**src/rtl/branch_sequencer.sv**
```systemverilog
// branch_sequencer
//   Control-step sequencer for the Mini-SRC datapath covering fetch plus the
//   execute steps of conditional branch (br) and jump-register (jr).
//
// Ports
//   clk        : system clock, rising edge
//   clear      : asynchronous active-low reset
//   start      : begin one instruction (accepted only in IDLE)
//   mem_ready  : memory read data valid (looked at only during T1)
//   ir_opcode  : IR[31:27], valid from T3 onward
//   con_out    : CON FF output
//   pc_out .. add : one-bit datapath control strobes
//   busy       : high from start acceptance through the done cycle
//   done       : one-cycle completion pulse
//   taken      : PC was loaded with the branch/jump target (valid with done)
//   err        : 00 ok, 01 illegal opcode, 10 memory timeout
module branch_sequencer #(
  parameter logic [4:0]  BR_OPCODE   = 5'b10010,
  parameter logic [4:0]  JR_OPCODE   = 5'b10100,
  parameter int unsigned MEM_TIMEOUT = 8
) (
  input  logic       clk,
  input  logic       clear,
  input  logic       start,
  input  logic       mem_ready,
  input  logic [4:0] ir_opcode,
  input  logic       con_out,
  output logic       pc_out,
  output logic       mar_in,
  output logic       inc_pc,
  output logic       z_in,
  output logic       zlow_out,
  output logic       pc_in,
  output logic       read,
  output logic       mdata_in,
  output logic       mdr_in,
  output logic       mdr_out,
  output logic       ir_in,
  output logic       gra,
  output logic       rout,
  output logic       con_in,
  output logic       y_in,
  output logic       c_out,
  output logic       add,
  output logic       busy,
  output logic       done,
  output logic       taken,
  output logic [1:0] err
);

  typedef enum logic [3:0] {
    S_IDLE,
    S_T0,
    S_T1,
    S_T2,
    S_T3,
    S_T4,
    S_T5,
    S_T6,
    S_DONE,
    S_DONE_J,
    S_FAULT
  } state_t;

  localparam logic [7:0] TIMEOUT_LAST = 8'(MEM_TIMEOUT - 1);

  state_t     state;
  state_t     next_state;
  logic [7:0] wait_cnt;

  // State register
  always_ff @(posedge clk or negedge clear) begin
    if (!clear) state <= S_IDLE;
    else        state <= next_state;
  end

  // T1 wait counter: zero outside T1, so it is zero on every T1 entry; saturates.
  always_ff @(posedge clk or negedge clear) begin
    if (!clear) begin
      wait_cnt <= '0;
    end else if (state != S_T1) begin
      wait_cnt <= '0;
    end else if (wait_cnt != '1) begin
      wait_cnt <= wait_cnt + 8'd1;
    end
  end

  // Result flags: cleared on acceptance, written on the edge leaving the
  // deciding state so they are stable for the whole done cycle.
  always_ff @(posedge clk or negedge clear) begin
    if (!clear) begin
      err   <= '0;
      taken <= 1'b0;
    end else if (state == S_IDLE && start) begin
      err   <= '0;
      taken <= 1'b0;
    end else if (next_state == S_FAULT) begin
      err   <= (state == S_T1) ? 2'b10 : 2'b01;
      taken <= 1'b0;
    end else if (next_state == S_DONE_J) begin
      taken <= 1'b1;
    end else if (state == S_T6) begin
      taken <= con_out;
    end
  end

  // Next-state logic
  always_comb begin
    next_state = state;
    unique case (state)
      S_IDLE: if (start) next_state = S_T0;
      S_T0:   next_state = S_T1;
      S_T1: begin
        if (mem_ready)                     next_state = S_T2;
        else if (wait_cnt >= TIMEOUT_LAST) next_state = S_FAULT;
      end
      S_T2: next_state = S_T3;
      S_T3: begin
        if (ir_opcode == BR_OPCODE)      next_state = S_T4;
        else if (ir_opcode == JR_OPCODE) next_state = S_DONE_J;
        else                             next_state = S_FAULT;
      end
      S_T4:    next_state = S_T5;
      S_T5:    next_state = S_T6;
      S_T6:    next_state = S_DONE;
      S_DONE:  next_state = S_IDLE;
      S_DONE_J: next_state = S_IDLE;
      S_FAULT: next_state = S_IDLE;
      default: next_state = S_IDLE;
    endcase
  end

  // Strobe decode. T3 and T6 are qualified by ir_opcode and con_out; both come
  // straight from datapath registers (IR, CON FF), so no logic-level input
  // reaches the strobes combinationally.
  always_comb begin
    pc_out   = 1'b0;
    mar_in   = 1'b0;
    inc_pc   = 1'b0;
    z_in     = 1'b0;
    zlow_out = 1'b0;
    pc_in    = 1'b0;
    read     = 1'b0;
    mdata_in = 1'b0;
    mdr_in   = 1'b0;
    mdr_out  = 1'b0;
    ir_in    = 1'b0;
    gra      = 1'b0;
    rout     = 1'b0;
    con_in   = 1'b0;
    y_in     = 1'b0;
    c_out    = 1'b0;
    add      = 1'b0;
    busy     = (state != S_IDLE);
    done     = (state == S_DONE) || (state == S_DONE_J) || (state == S_FAULT);
    unique case (state)
      S_T0: begin
        pc_out = 1'b1;
        mar_in = 1'b1;
        inc_pc = 1'b1;
        z_in   = 1'b1;
      end
      S_T1: begin
        zlow_out = 1'b1;
        pc_in    = 1'b1;
        read     = 1'b1;
        mdata_in = 1'b1;
        mdr_in   = 1'b1;
      end
      S_T2: begin
        mdr_out = 1'b1;
        ir_in   = 1'b1;
      end
      S_T3: begin
        if (ir_opcode == BR_OPCODE) begin
          gra    = 1'b1;
          rout   = 1'b1;
          con_in = 1'b1;
        end else if (ir_opcode == JR_OPCODE) begin
          gra   = 1'b1;
          rout  = 1'b1;
          pc_in = 1'b1;
        end
      end
      S_T4: begin
        pc_out = 1'b1;
        y_in   = 1'b1;
      end
      S_T5: begin
        c_out = 1'b1;
        add   = 1'b1;
        z_in  = 1'b1;
      end
      S_T6: begin
        zlow_out = con_out;
        pc_in    = con_out;
      end
      default: ;
    endcase
  end

endmodule

```
**config.mk**
```make
export PLATFORM = ihp-sg13g2
export DESIGN_NAME = branch_sequencer
export DESIGN_NICKNAME = d
export VERILOG_FILES = /design/src/rtl/branch_sequencer.sv
export SDC_FILE = /design/constraint.sdc
export NUM_CORES = 1
export LEC_CHECK = 0
export BUFFER_PORTS_ARGS = -buffer_cell sg13g2_buf_1
export CAP_MARGIN = 20
export CORE_AREA = 18 18 81 84
export DETAILED_ROUTE_END_ITERATION = 6
export DIE_AREA = 0 0 99 102
export GPL_TIMING_DRIVEN = 0
export PLACE_DENSITY = 0.7
export SETUP_SLACK_MARGIN = 0.4
export SYNTH_ARGS = -nofsm -noshare
export SYNTH_HDL_FRONTEND = slang
export SYNTH_SLANG_ARGS = --single-unit
```
**constraint.sdc**
```tcl
create_clock -name clk -period 1 [get_ports clk]
set_input_delay 0.2 -clock clk [delete_from_list [all_inputs] [get_ports clk]]
set_output_delay 0.2 -clock clk [all_outputs]
set_load 0.03 [all_outputs]
```
==> results of run 1 <==
[critical path, delay by kind of cell (launching register included)]
family / cells / cell delay (ns)
buffers and inverters: 5 / 0.40
DFF: 1 / 0.20
AOI/OAI and AO/OA: 2 / 0.21
and+or+nand+nor: 3 / 0.42
[cells in the mapped netlist (2+ instances only)]
| master | instances | area [sq um] |
|---|---|---|
| nand3b_1 | 2 | 25.4 |
| nor4_1 | 2 | 21.8 |
| and4_1 | 2 | 29.0 |
| nand2_1 | 9 | 65.3 |
| a21oi_1 | 9 | 81.6 |
| nand3_1 | 4 | 36.3 |
| o21ai_1 | 5 | 45.4 |
| nor3_1 | 3 | 27.2 |
| dfrbpq_1 | 15 | 735 |
| inv_1 | 4 | 21.8 |
| nor2_1 | 11 | 79.8 |
| buf_1 | 6 | 43.5 |
| and2_1 | 6 | 54.4 |
| or2_1 | 3 | 27.2 |
| nor2b_1 | 6 | 54.4 |
| and3_1 | 2 | 25.4 |
| nand2b_1 | 4 | 36.3 |
| nand4_1 | 3 | 32.7 |
| or4_1 | 2 | 29.0 |
| xor2_1 | 4 | 58.1 |
[sequential cells by signal, summed over array words and instances (netlist names)]
register	cells
wait_cnt	8
err	2
taken	1
state	4
[metrics by stage]
step / setup TNS, ns / total power, mW / area, sq um / hold slack [ns]
3_3_place_gp: -1.38 / 2.51 / 2010 / 0.275
2_1_floorplan: -0.187 / 2.21 / 1780 / 0.273
4_1_cts: -5.64 / 4.15 / 2990 / 0.249
3_5_place_dp: -4.81 / 2.55 / 2040 / 0.281
5_1_grt: -9.22 / 4.74 / 3230 / 0.284
6_report: -7.25 / 4.55 / 3230 / 0.289
[final cells by class]
class | count | area [sq um] | area share
Sequential cell | 15 | 748 | 0.231
Clock inverter | 1 | 5.44 | 0.00169
Clock buffer | 6 | 52.6 | 0.0163
Inverter | 4 | 38.1 | 0.0118
Buffer | 8 | 160 | 0.0494
Multi-Input combinational cell | 81 | 918 | 0.284
Timing Repair Buffer | 90 | 1310 | 0.405
[what timing repair did]
action	4_1_cts	5_1_grt
setup endpoints to repair	45	37
setup buffers	34	21
resized for setup	103	13
pin swaps	13	8
hold buffers	0	0
[logic make-up (layout without fill, tap and decap cells)]
family,Yosys count,after routing,synth area share
AO/OA/AOI/OAI,15,15,0.0851
flip-flops,15,15,0.454
XOR/XNOR,5,5,0.0448
buffers and inverters,12,109,0.0638
AND/OR/NAND/NOR,61,61,0.353
[path summary, 6_finish.rpt]
kind / from / endpoint / cells past startpoint
min: mem_ready / state[0]$_DFF_PN0_ / 3
min reg2reg: wait_cnt[0]$_DFFE_PN0P_ / wait_cnt[0]$_DFFE_PN0P_ / 1
max: state[3]$_DFF_PN0_ / err[0]$_DFFE_PN0P_ / 10
max in group asynchronous: clear / wait_cnt[1]$_DFFE_PN0P_ / 3
max reg2reg: state[3]$_DFF_PN0_ / err[0]$_DFFE_PN0P_ / 10
min in group asynchronous: clear / state[3]$_DFF_PN0_ / 2
[cell usage in the layout (no fill, tap or decap), types with 3 or more instances in the layout]
cell type and n:
a21oi_1 4, a21oi_2 5, and2_1 4, buf_1 46
buf_16 6, buf_2 19, buf_4 4, buf_8 29
dfrbpq_1 8, dfrbpq_2 7, nand2_1 6, nand2_2 3
nand3_1 4, nand4_1 3, nor2_2 10, nor2b_1 3
nor2b_2 3, o21ai_1 5, xor2_1 4
[where the power goes]
part,internal [mW],switching [mW]
Clock,0.113,0.152
Combinational,1.84,1.30
Sequential,1.03,0.116
Total,2.99,1.56
[per-layer routing]
layer | vias up | wire length, microns
Metal1 | 571 | -
Metal2 | 589 | 3310
Metal3 | 76 | 2170
Metal4 | 0 | 668
Metal5 | - | 0
==> flow_metrics.tcl, run 1 <==
set metrics [dict create \
    status "finished, violations left" \
    violations "setup timing" \
    fin_skew_ns 0.0133 \
    gp_routability_congestion 0.529 \
    worst_path_max_delay_cell "or4_1" \
    cts-root-to-sink-buffers 2 \
    ys_types 26 \
    max-slew-margin-rel 0.918 \
    drive_above_1_share 0.488 \
    grt_max_degree 9 \
    antenna_found_initial 0 \
    critical-path-max-stage-delay_ns 0.22 \
    cts_buffers 5 \
    top_level_ports 32 \
    drv_fanout 0 \
    cp_data_required_time_ns 1.04 \
    die_height_microns 102 \
    hold_viol_final 0 \
    cp_max_fo 4 \
    post-place-ws_ns -0.385 \
    finalWorstSetupSlack_ns -0.367 \
    firstDrtPassIters 4 \
    yosysWarnings 1 \
    wl_per_cell_microns 30.0 \
    synthFlopType "dfrbpq_1" \
    leakagePower_nw 96.1 \
    worstSetupStartpointType "flop" \
    fmax_ghz 0.731 \
    grt.overflow.total 0 \
    ys_seq_area_frac 0.454 \
    core_sq_um 4010 \
    start_util 0.404 \
    cts_tree "done" \
    regToRegSetupSlack_ns -0.37 \
    use_metal4 0.0132 \
    min-delay-path-class "input pin to flop" \
    n_fill_cell 130 \
    port_buffers 31 \
    final_cells 205 \
    dieArea_sq_um 10100 \
    n_antenna_cell 0 \
    grtUsageTotal 0.0746 \
    grt_pass1_wl_microns 7970 \
    crit_chain "buf_8 -> buf_16 -> buf_8 -> buf_8 -> or4_1 -> or4_1 -> a22oi_1 -> buf_2 -> nor2_2 -> o21ai_1" \
    totalWireLength_microns 6150 \
    via_count 1236 \
    max_cap_violations 0 \
    drv_slew 0 \
    syn_inst 108 \
    place_hpwl_microns 2800 \
    grt_busiest_layer "Metal2" \
    ys_ff_latch 15 \
    crit_path_end_kind "flop" \
    die_w_microns 99 \
    netlist_area_sq_um 1620 \
    rsz0062_at_grt "true" \
    nWellTaps 0 \
    num_rows 17 \
    synth_nets 118 \
    worst_pin_slew_ns 0.207 \
    grtUsagemetal2 0.206 \
    avgSynthCellArea_sq_um 15.0 \
    clock-root-buffer "buf_2" \
    crit_type "flop to flop" \
    area_growth_pct 99.3 \
    grt_use_metal3 0.0925 \
    path_clk_slew_ns 0.06 \
    crit_arrival_ns 1.41 \
    drtAntennaViolNets 0 \
    post_drt_via_cell_ratio 6.03 \
    drc 0 \
    utilization 0.805 \
    drt_iter0_drc 105 \
    grt_pass1_vias 1129 \
    finalSetupViolCount 31 \
    dp_cells 143 \
    h-tree-depth 2 \
    cpMostUsedCell "buf_8" \
    nets 215 \
    period_minus_slack_ns 1.37 \
    clkSinkCount 15 \
    period_share 1.37 \
    irDropWorstVdd_uv 12600 \
    p_per_area_nw_per_um2 1410 \
    clk_latency_ns 0.19 \
]
Note: power is estimated with default switching activity, not from simulation.
==> inputs of run 2 (changes only) <==
--- a/config.mk
+++ b/config.mk
@@ -7,11 +7,14 @@
 export LEC_CHECK = 0
 export BUFFER_PORTS_ARGS = -buffer_cell sg13g2_buf_1
 export CAP_MARGIN = 20
-export CORE_AREA = 18 18 81 84
+export CELL_PAD_IN_SITES_DETAIL_PLACEMENT = 1
+export CELL_PAD_IN_SITES_GLOBAL_PLACEMENT = 2
+export CORE_ASPECT_RATIO = 0.75
+export CORE_MARGIN = 18
+export CORE_UTILIZATION = 28
 export DETAILED_ROUTE_END_ITERATION = 6
-export DIE_AREA = 0 0 99 102
 export GPL_TIMING_DRIVEN = 0
-export PLACE_DENSITY = 0.7
+export PLACE_DENSITY_LB_ADDON = 0.1
 export SETUP_SLACK_MARGIN = 0.4
 export SYNTH_ARGS = -nofsm -noshare
 export SYNTH_HDL_FRONTEND = slang
==> run 2 against run 1 <==
The run still ends with setup timing unresolved; power is 8.1% lower; sequential cell count is the same; hold slack worse by 0.023 ns; register-to-register slack gained 0.14 ns; non-clock buffer count is 11 lower; setup slack improved by 0.076 ns; sequential share of layout area up 1.6 points; global-route usage shrank 2.3 points; die area is 25% higher; design area fell by 6.9%; critical endpoint is now rout; largest cell class unchanged; largest power group unchanged.
==> flow_metrics.tcl, run 2 (same netlist as run 1, synthesis figures left out) <==
set metrics [dict create \
    period_share 1.29 \
    n_antenna_cell 0 \
    max-slew-margin-rel 0.906 \
    cts_buffers 5 \
    worst_pin_slew_ns 0.237 \
    final_cells 195 \
    violations "setup timing" \
    die_height_microns 102 \
    leakagePower_nw 177 \
    hold_start "mem_ready" \
    drt-metal2-wl_microns 2610 \
    n_fill_cell 385 \
    start_util 0.289 \
    rsz0062_at_grt "true" \
    mostFrequentLayoutCell "buf_1" \
    status "finished, violations left" \
    wl_metal3_microns 2180 \
    core_sq_um 5610 \
    grt_pass1_wl_microns 7330 \
    totalWireLength_microns 4790 \
    drt_iter0_drc 18 \
    worstSetupStartpointType "flop" \
    rr_worst_depth 7 \
    dp_cells 143 \
    cts-root-to-sink-buffers 2 \
    grtUsageTotal 0.0516 \
    post-place-ws_ns -0.375 \
    hold_depth 3 \
    drtAntennaViolNets 0 \
    irDropWorstVdd_uv 8850 \
    hold_viol_final 0 \
    gp_routability_congestion 0.499 \
    antenna_found_initial 0 \
    area_growth_pct 85.7 \
    crit_start "state[3]$_DFF_PN0_" \
    nWellTaps 0 \
    reg.largest.list "wait_cnt (8), state (4), err (2)" \
    p_per_area_nw_per_um2 1390 \
    clock-root-buffer "buf_4" \
    setup-tns-final_ns -5.93 \
    utilization 0.536 \
    dr_wl_metal4_microns 0 \
    path_clk_slew_ns 0.04 \
    fmax_ghz 0.774 \
    clk_latency_ns 0.18 \
    post_drt_via_cell_ratio 5.28 \
    drc 0 \
    via_count 1030 \
    grt_max_degree 9 \
    finalWorstSetupSlack_ns -0.292 \
    fin_skew_ns 0.00326 \
    hold_buffers 0 \
    cp_max_fo 4 \
    drv_slew 0 \
    crit_path_end_kind "output port" \
    finalSetupViolCount 30 \
    top_register "wait_cnt" \
    die_w_microns 124 \
    num_rows 17 \
    holdWs_ns 0.266 \
    period_minus_slack_ns 1.29 \
    crit_arrival_ns 1.09 \
    cts_tree "done" \
    max_cap_violations 0 \
    nets 204 \
    drv_fanout 0 \
    firstDrtPassIters 3 \
    top_level_ports 32 \
    clkSinkCount 15 \
    crit_type "flop to output port" \
    largest_register_ffs 8 \
    dieArea_sq_um 12600 \
    h-tree-depth 2 \
    min-delay-path-class "input pin to flop" \
    cp_data_required_time_ns 0.80 \
    grt_pass1_vias 1130 \
    port_buffers 31 \
    place_hpwl_microns 3130 \
    wl_per_cell_microns 24.6 \
    reg2reg_from "state[3]$_DFF_PN0_" \
    grt.overflow.total 0 \
    layout_common_cells "buf_1, buf_8, buf_2, dfrbpq_1, nor2_2" \
    drive_above_1_share 0.456 \
]
-- run 2: cell count changes in the layout (fill, tap and decap cells not counted), sizes merged --
cell  change
buf      -10
-- run 2: report_power, final --
part | switching [mW] | internal [mW]
Clock | 0.162 | 0.209
Combinational | 1.10 | 1.57
Sequential | 0.110 | 1.04
-- run 2: area by class of cell --
class	count	area (sq um)	area share
clock inverter	1	5.44	0.00181
inverter	4	30.8	0.0103
multi-input combinational	81	894	0.297
clock buffer	7	87.1	0.0290
sequential	15	746	0.248
timing repair buffer	79	1090	0.361
buffer	8	160	0.0531
-- run 2: routing by layer --
metal | vias to the layer above | part of all wire | global-route usage
Metal1 | 549 | - | -
Metal5 | - | 0 | 0
Metal4 | 0 | 0 | 0
Metal3 | 0 | 0.45 | 0.0844
Metal2 | 481 | 0.55 | 0.128
-- run 2: through the flow --
step	power, mW	area [sq um]
after floorplan	2.21	1780
final	4.18	3010
after detailed placement	2.56	2040
after CTS	3.94	2820
after global placement	2.55	2010
after global routing	4.40	3010
-- run 2: worst paths after layout --
| check | to | slack, ns |
|---|---|---|
| min reg2reg | wait_cnt[0]$_DFFE_PN0P_ | 0.30 |
| min | state[0]$_DFF_PN0_ | 0.27 |
| max | rout | -0.29 |
| max in group asynchronous | wait_cnt[1]$_DFFE_PN0P_ | 0.52 |
| max reg2reg | err[0]$_DFFE_PN0P_ | -0.23 |
| min in group asynchronous | state[1]$_DFF_PN0_ | 0.44 |
-- run 2: critical path, stage by stage (launching register included) --
cell and delay, ns:
dfrbpq_1 0.18, buf_8 0.08, buf_16 0.07, nand2b_2 0.12, buf_8 0.09, nor4_2 0.15, buf_2 0.14, buf_8 0.08
-- run 2: repair_timing --
action	CTS	global route
endpoints found under the setup margin	37	37
pin swaps	9	10
setup buffers	32	12
resized for setup	80	17
==> inputs of run 3 (changes only) <==
--- a/config.mk
+++ b/config.mk
@@ -16,6 +16,7 @@
 export GPL_TIMING_DRIVEN = 0
 export PLACE_DENSITY_LB_ADDON = 0.1
 export SETUP_SLACK_MARGIN = 0.4
+export SKIP_CTS_REPAIR_TIMING = 1
 export SYNTH_ARGS = -nofsm -noshare
 export SYNTH_HDL_FRONTEND = slang
 export SYNTH_SLANG_ARGS = --single-unit
==> run 3 against run 2 <==
The flow still finishes with violations (setup timing); die area is the same; sequential share of layout area grew 0.55 points; sequential power about the same; sequential cell count is the same; critical path depth unchanged; register-to-register slack improved by 0.03 ns; critical path type unchanged; largest power group unchanged.
==> flow_metrics.tcl, run 3 (same netlist as run 1, synthesis figures left out) <==
set metrics [dict create \
    grtUsageTotal 0.0432 \
    clk_latency_ns 0.18 \
    die_height_microns 102 \
    worstSetupStartpointType "flop" \
    grt_max_degree 9 \
    final_area_sq_um 2960 \
    period_minus_slack_ns 1.33 \
    worst_path_max_delay_cell "dfrbpq_1" \
    crit_chain "buf_8 -> buf_16 -> nand2b_2 -> buf_1 -> nor4_2 -> buf_2 -> buf_8" \
    wl_per_cell_microns 24.3 \
    top_register "wait_cnt" \
    violations "setup timing" \
    fin_skew_ns 0.00324 \
    drc 0 \
    cts_tree "done" \
    hold_depth 3 \
    irDropWorstVdd_uv 7800 \
    nWellTaps 0 \
    max_cap_violations 0 \
    p_switching_mw 1.34 \
    clkPwrFrac 0.090 \
    power_frac_seq 0.277 \
    n_antenna_cell 0 \
    gp_routability_congestion 0.499 \
    totalWireLength_microns 4550 \
    drv_slew 0 \
    grt.overflow.total 0 \
    start_util 0.289 \
    clkSinkCount 15 \
    firstDrtPassIters 4 \
    n_fill_cell 382 \
    crit_type "flop to output port" \
    cts_buffers 5 \
    reg.largest.list "wait_cnt (8), state (4), err (2)" \
    crit_arrival_ns 1.13 \
    clock-root-buffer "buf_4" \
    status "finished, violations left" \
    place_hpwl_microns 3130 \
    die_w_microns 124 \
    p_int_mw 2.78 \
    grt_pass1_wl_microns 6080 \
    power_mw 4.12 \
    h-tree-depth 2 \
    drv_fanout 0 \
    cp_max_fo 6 \
    dieArea_sq_um 12600 \
    timing.critical_path.depth 7 \
    worst_pin_slew_ns 0.234 \
    mostFrequentLayoutCell "buf_1" \
    num_rows 17 \
    rr_worst_depth 7 \
    via_count 979 \
    antenna_found_initial 0 \
    finalSetupViolCount 25 \
    critPathBufInv 5 \
    pwr-share-comb 0.633 \
    grt_pass1_vias 966 \
    critical_path.top_delay_family "buffers and inverters" \
    placed_area_sq_um 2040 \
    post_drt_via_cell_ratio 5.24 \
    max-slew-margin-rel 0.907 \
    largest_register_ffs 8 \
    period_share 1.33 \
    switching_share 0.325 \
    drtAntennaViolNets 0 \
    path_clk_slew_ns 0.04 \
    layout_common_cells "buf_1, buf_8, nor2_2, buf_4, dfrbpq_2" \
    area_growth_pct 83.0 \
    cp_data_required_time_ns 0.80 \
    top_level_ports 32 \
    critical-path-max-stage-delay_ns 0.18 \
    post-place-ws_ns -0.375 \
    finalWorstSetupSlack_ns -0.330 \
    crit_path_end_kind "output port" \
    min-delay-path-class "input pin to flop" \
    rsz0062_at_grt "true" \
    nets 196 \
    p_per_area_nw_per_um2 1390 \
    core_sq_um 5610 \
    drive_above_1_share 0.455 \
    drt_iter0_drc 16 \
    hold_viol_final 0 \
    leakagePower_nw 182 \
    fmax_ghz 0.752 \
    cts-root-to-sink-buffers 2 \
    cpMostUsedCell "buf_8" \
    port_buffers 31 \
]
[run 3: changes by cell type in the layout (fill, tap and decap cells not counted), sizes merged]
cell	change
buf	-8
[run 3: worst reg2reg max path, stage by stage, from the launching register on]
cell and delay, ns:
dfrbpq_1 0.18, buf_8 0.08, buf_16 0.07, or4_1 0.15
or4_1 0.18, a22oi_1 0.19, nor2_2 0.09, o21ai_1 0.11
[run 3: worst paths after layout]
check / slack (ns) / from / endpoint
worst max-delay path: -0.33 / state[3]$_DFF_PN0_ / rout
worst min-delay path: 0.27 / mem_ready / state[0]$_DFF_PN0_
worst max register to register: -0.20 / state[3]$_DFF_PN0_ / err[0]$_DFFE_PN0P_
worst min register to register: 0.29 / wait_cnt[0]$_DFFE_PN0P_ / wait_cnt[0]$_DFFE_PN0P_
max in group asynchronous: 0.52 / clear / wait_cnt[2]$_DFFE_PN0P_
min in group asynchronous: 0.44 / clear / state[1]$_DFF_PN0_
[run 3: routing by layer]
metal	vias up	track usage	wire length, microns
Metal5	-	0	0
Metal4	0	0	0
Metal3	0	0.0774	2060
Metal2	444	0.0975	2480
Metal1	535	-	-
[run 3: power by group through the flow]
stage                     Combinational (mW)  Sequential, mW  Clock, mW
final                                   2.61            1.14      0.371
after global routing                    2.77            1.15      0.410
after CTS                               1.44            1.12      0.380
after detailed placement                1.43            1.13          0
after global placement                  1.42            1.13          0
after floorplan                         1.05            1.16          0
[run 3: layout make-up]
class	count	area [sq um]	share of cell area
Timing Repair Buffer	71	1030	0.348
Buffer	8	160	0.0539
Clock buffer	7	87.1	0.0294
Multi-Input combinational cell	81	898	0.303
Inverter	4	32.7	0.0110
Sequential cell	15	751	0.253
Clock inverter	1	5.44	0.00184
[run 3: per-stage QoR]
stage               std cells   util  hold WS [ns]  TNS, ns
global route              187  0.528         0.276    -6.15
global placement          139  0.357         0.281    -1.87
detailed placement        143  0.363         0.282    -5.10
CTS                       151  0.379         0.261    -9.07
finish                    187  0.528         0.274    -4.39
floorplan                 108      -         0.273   -0.187
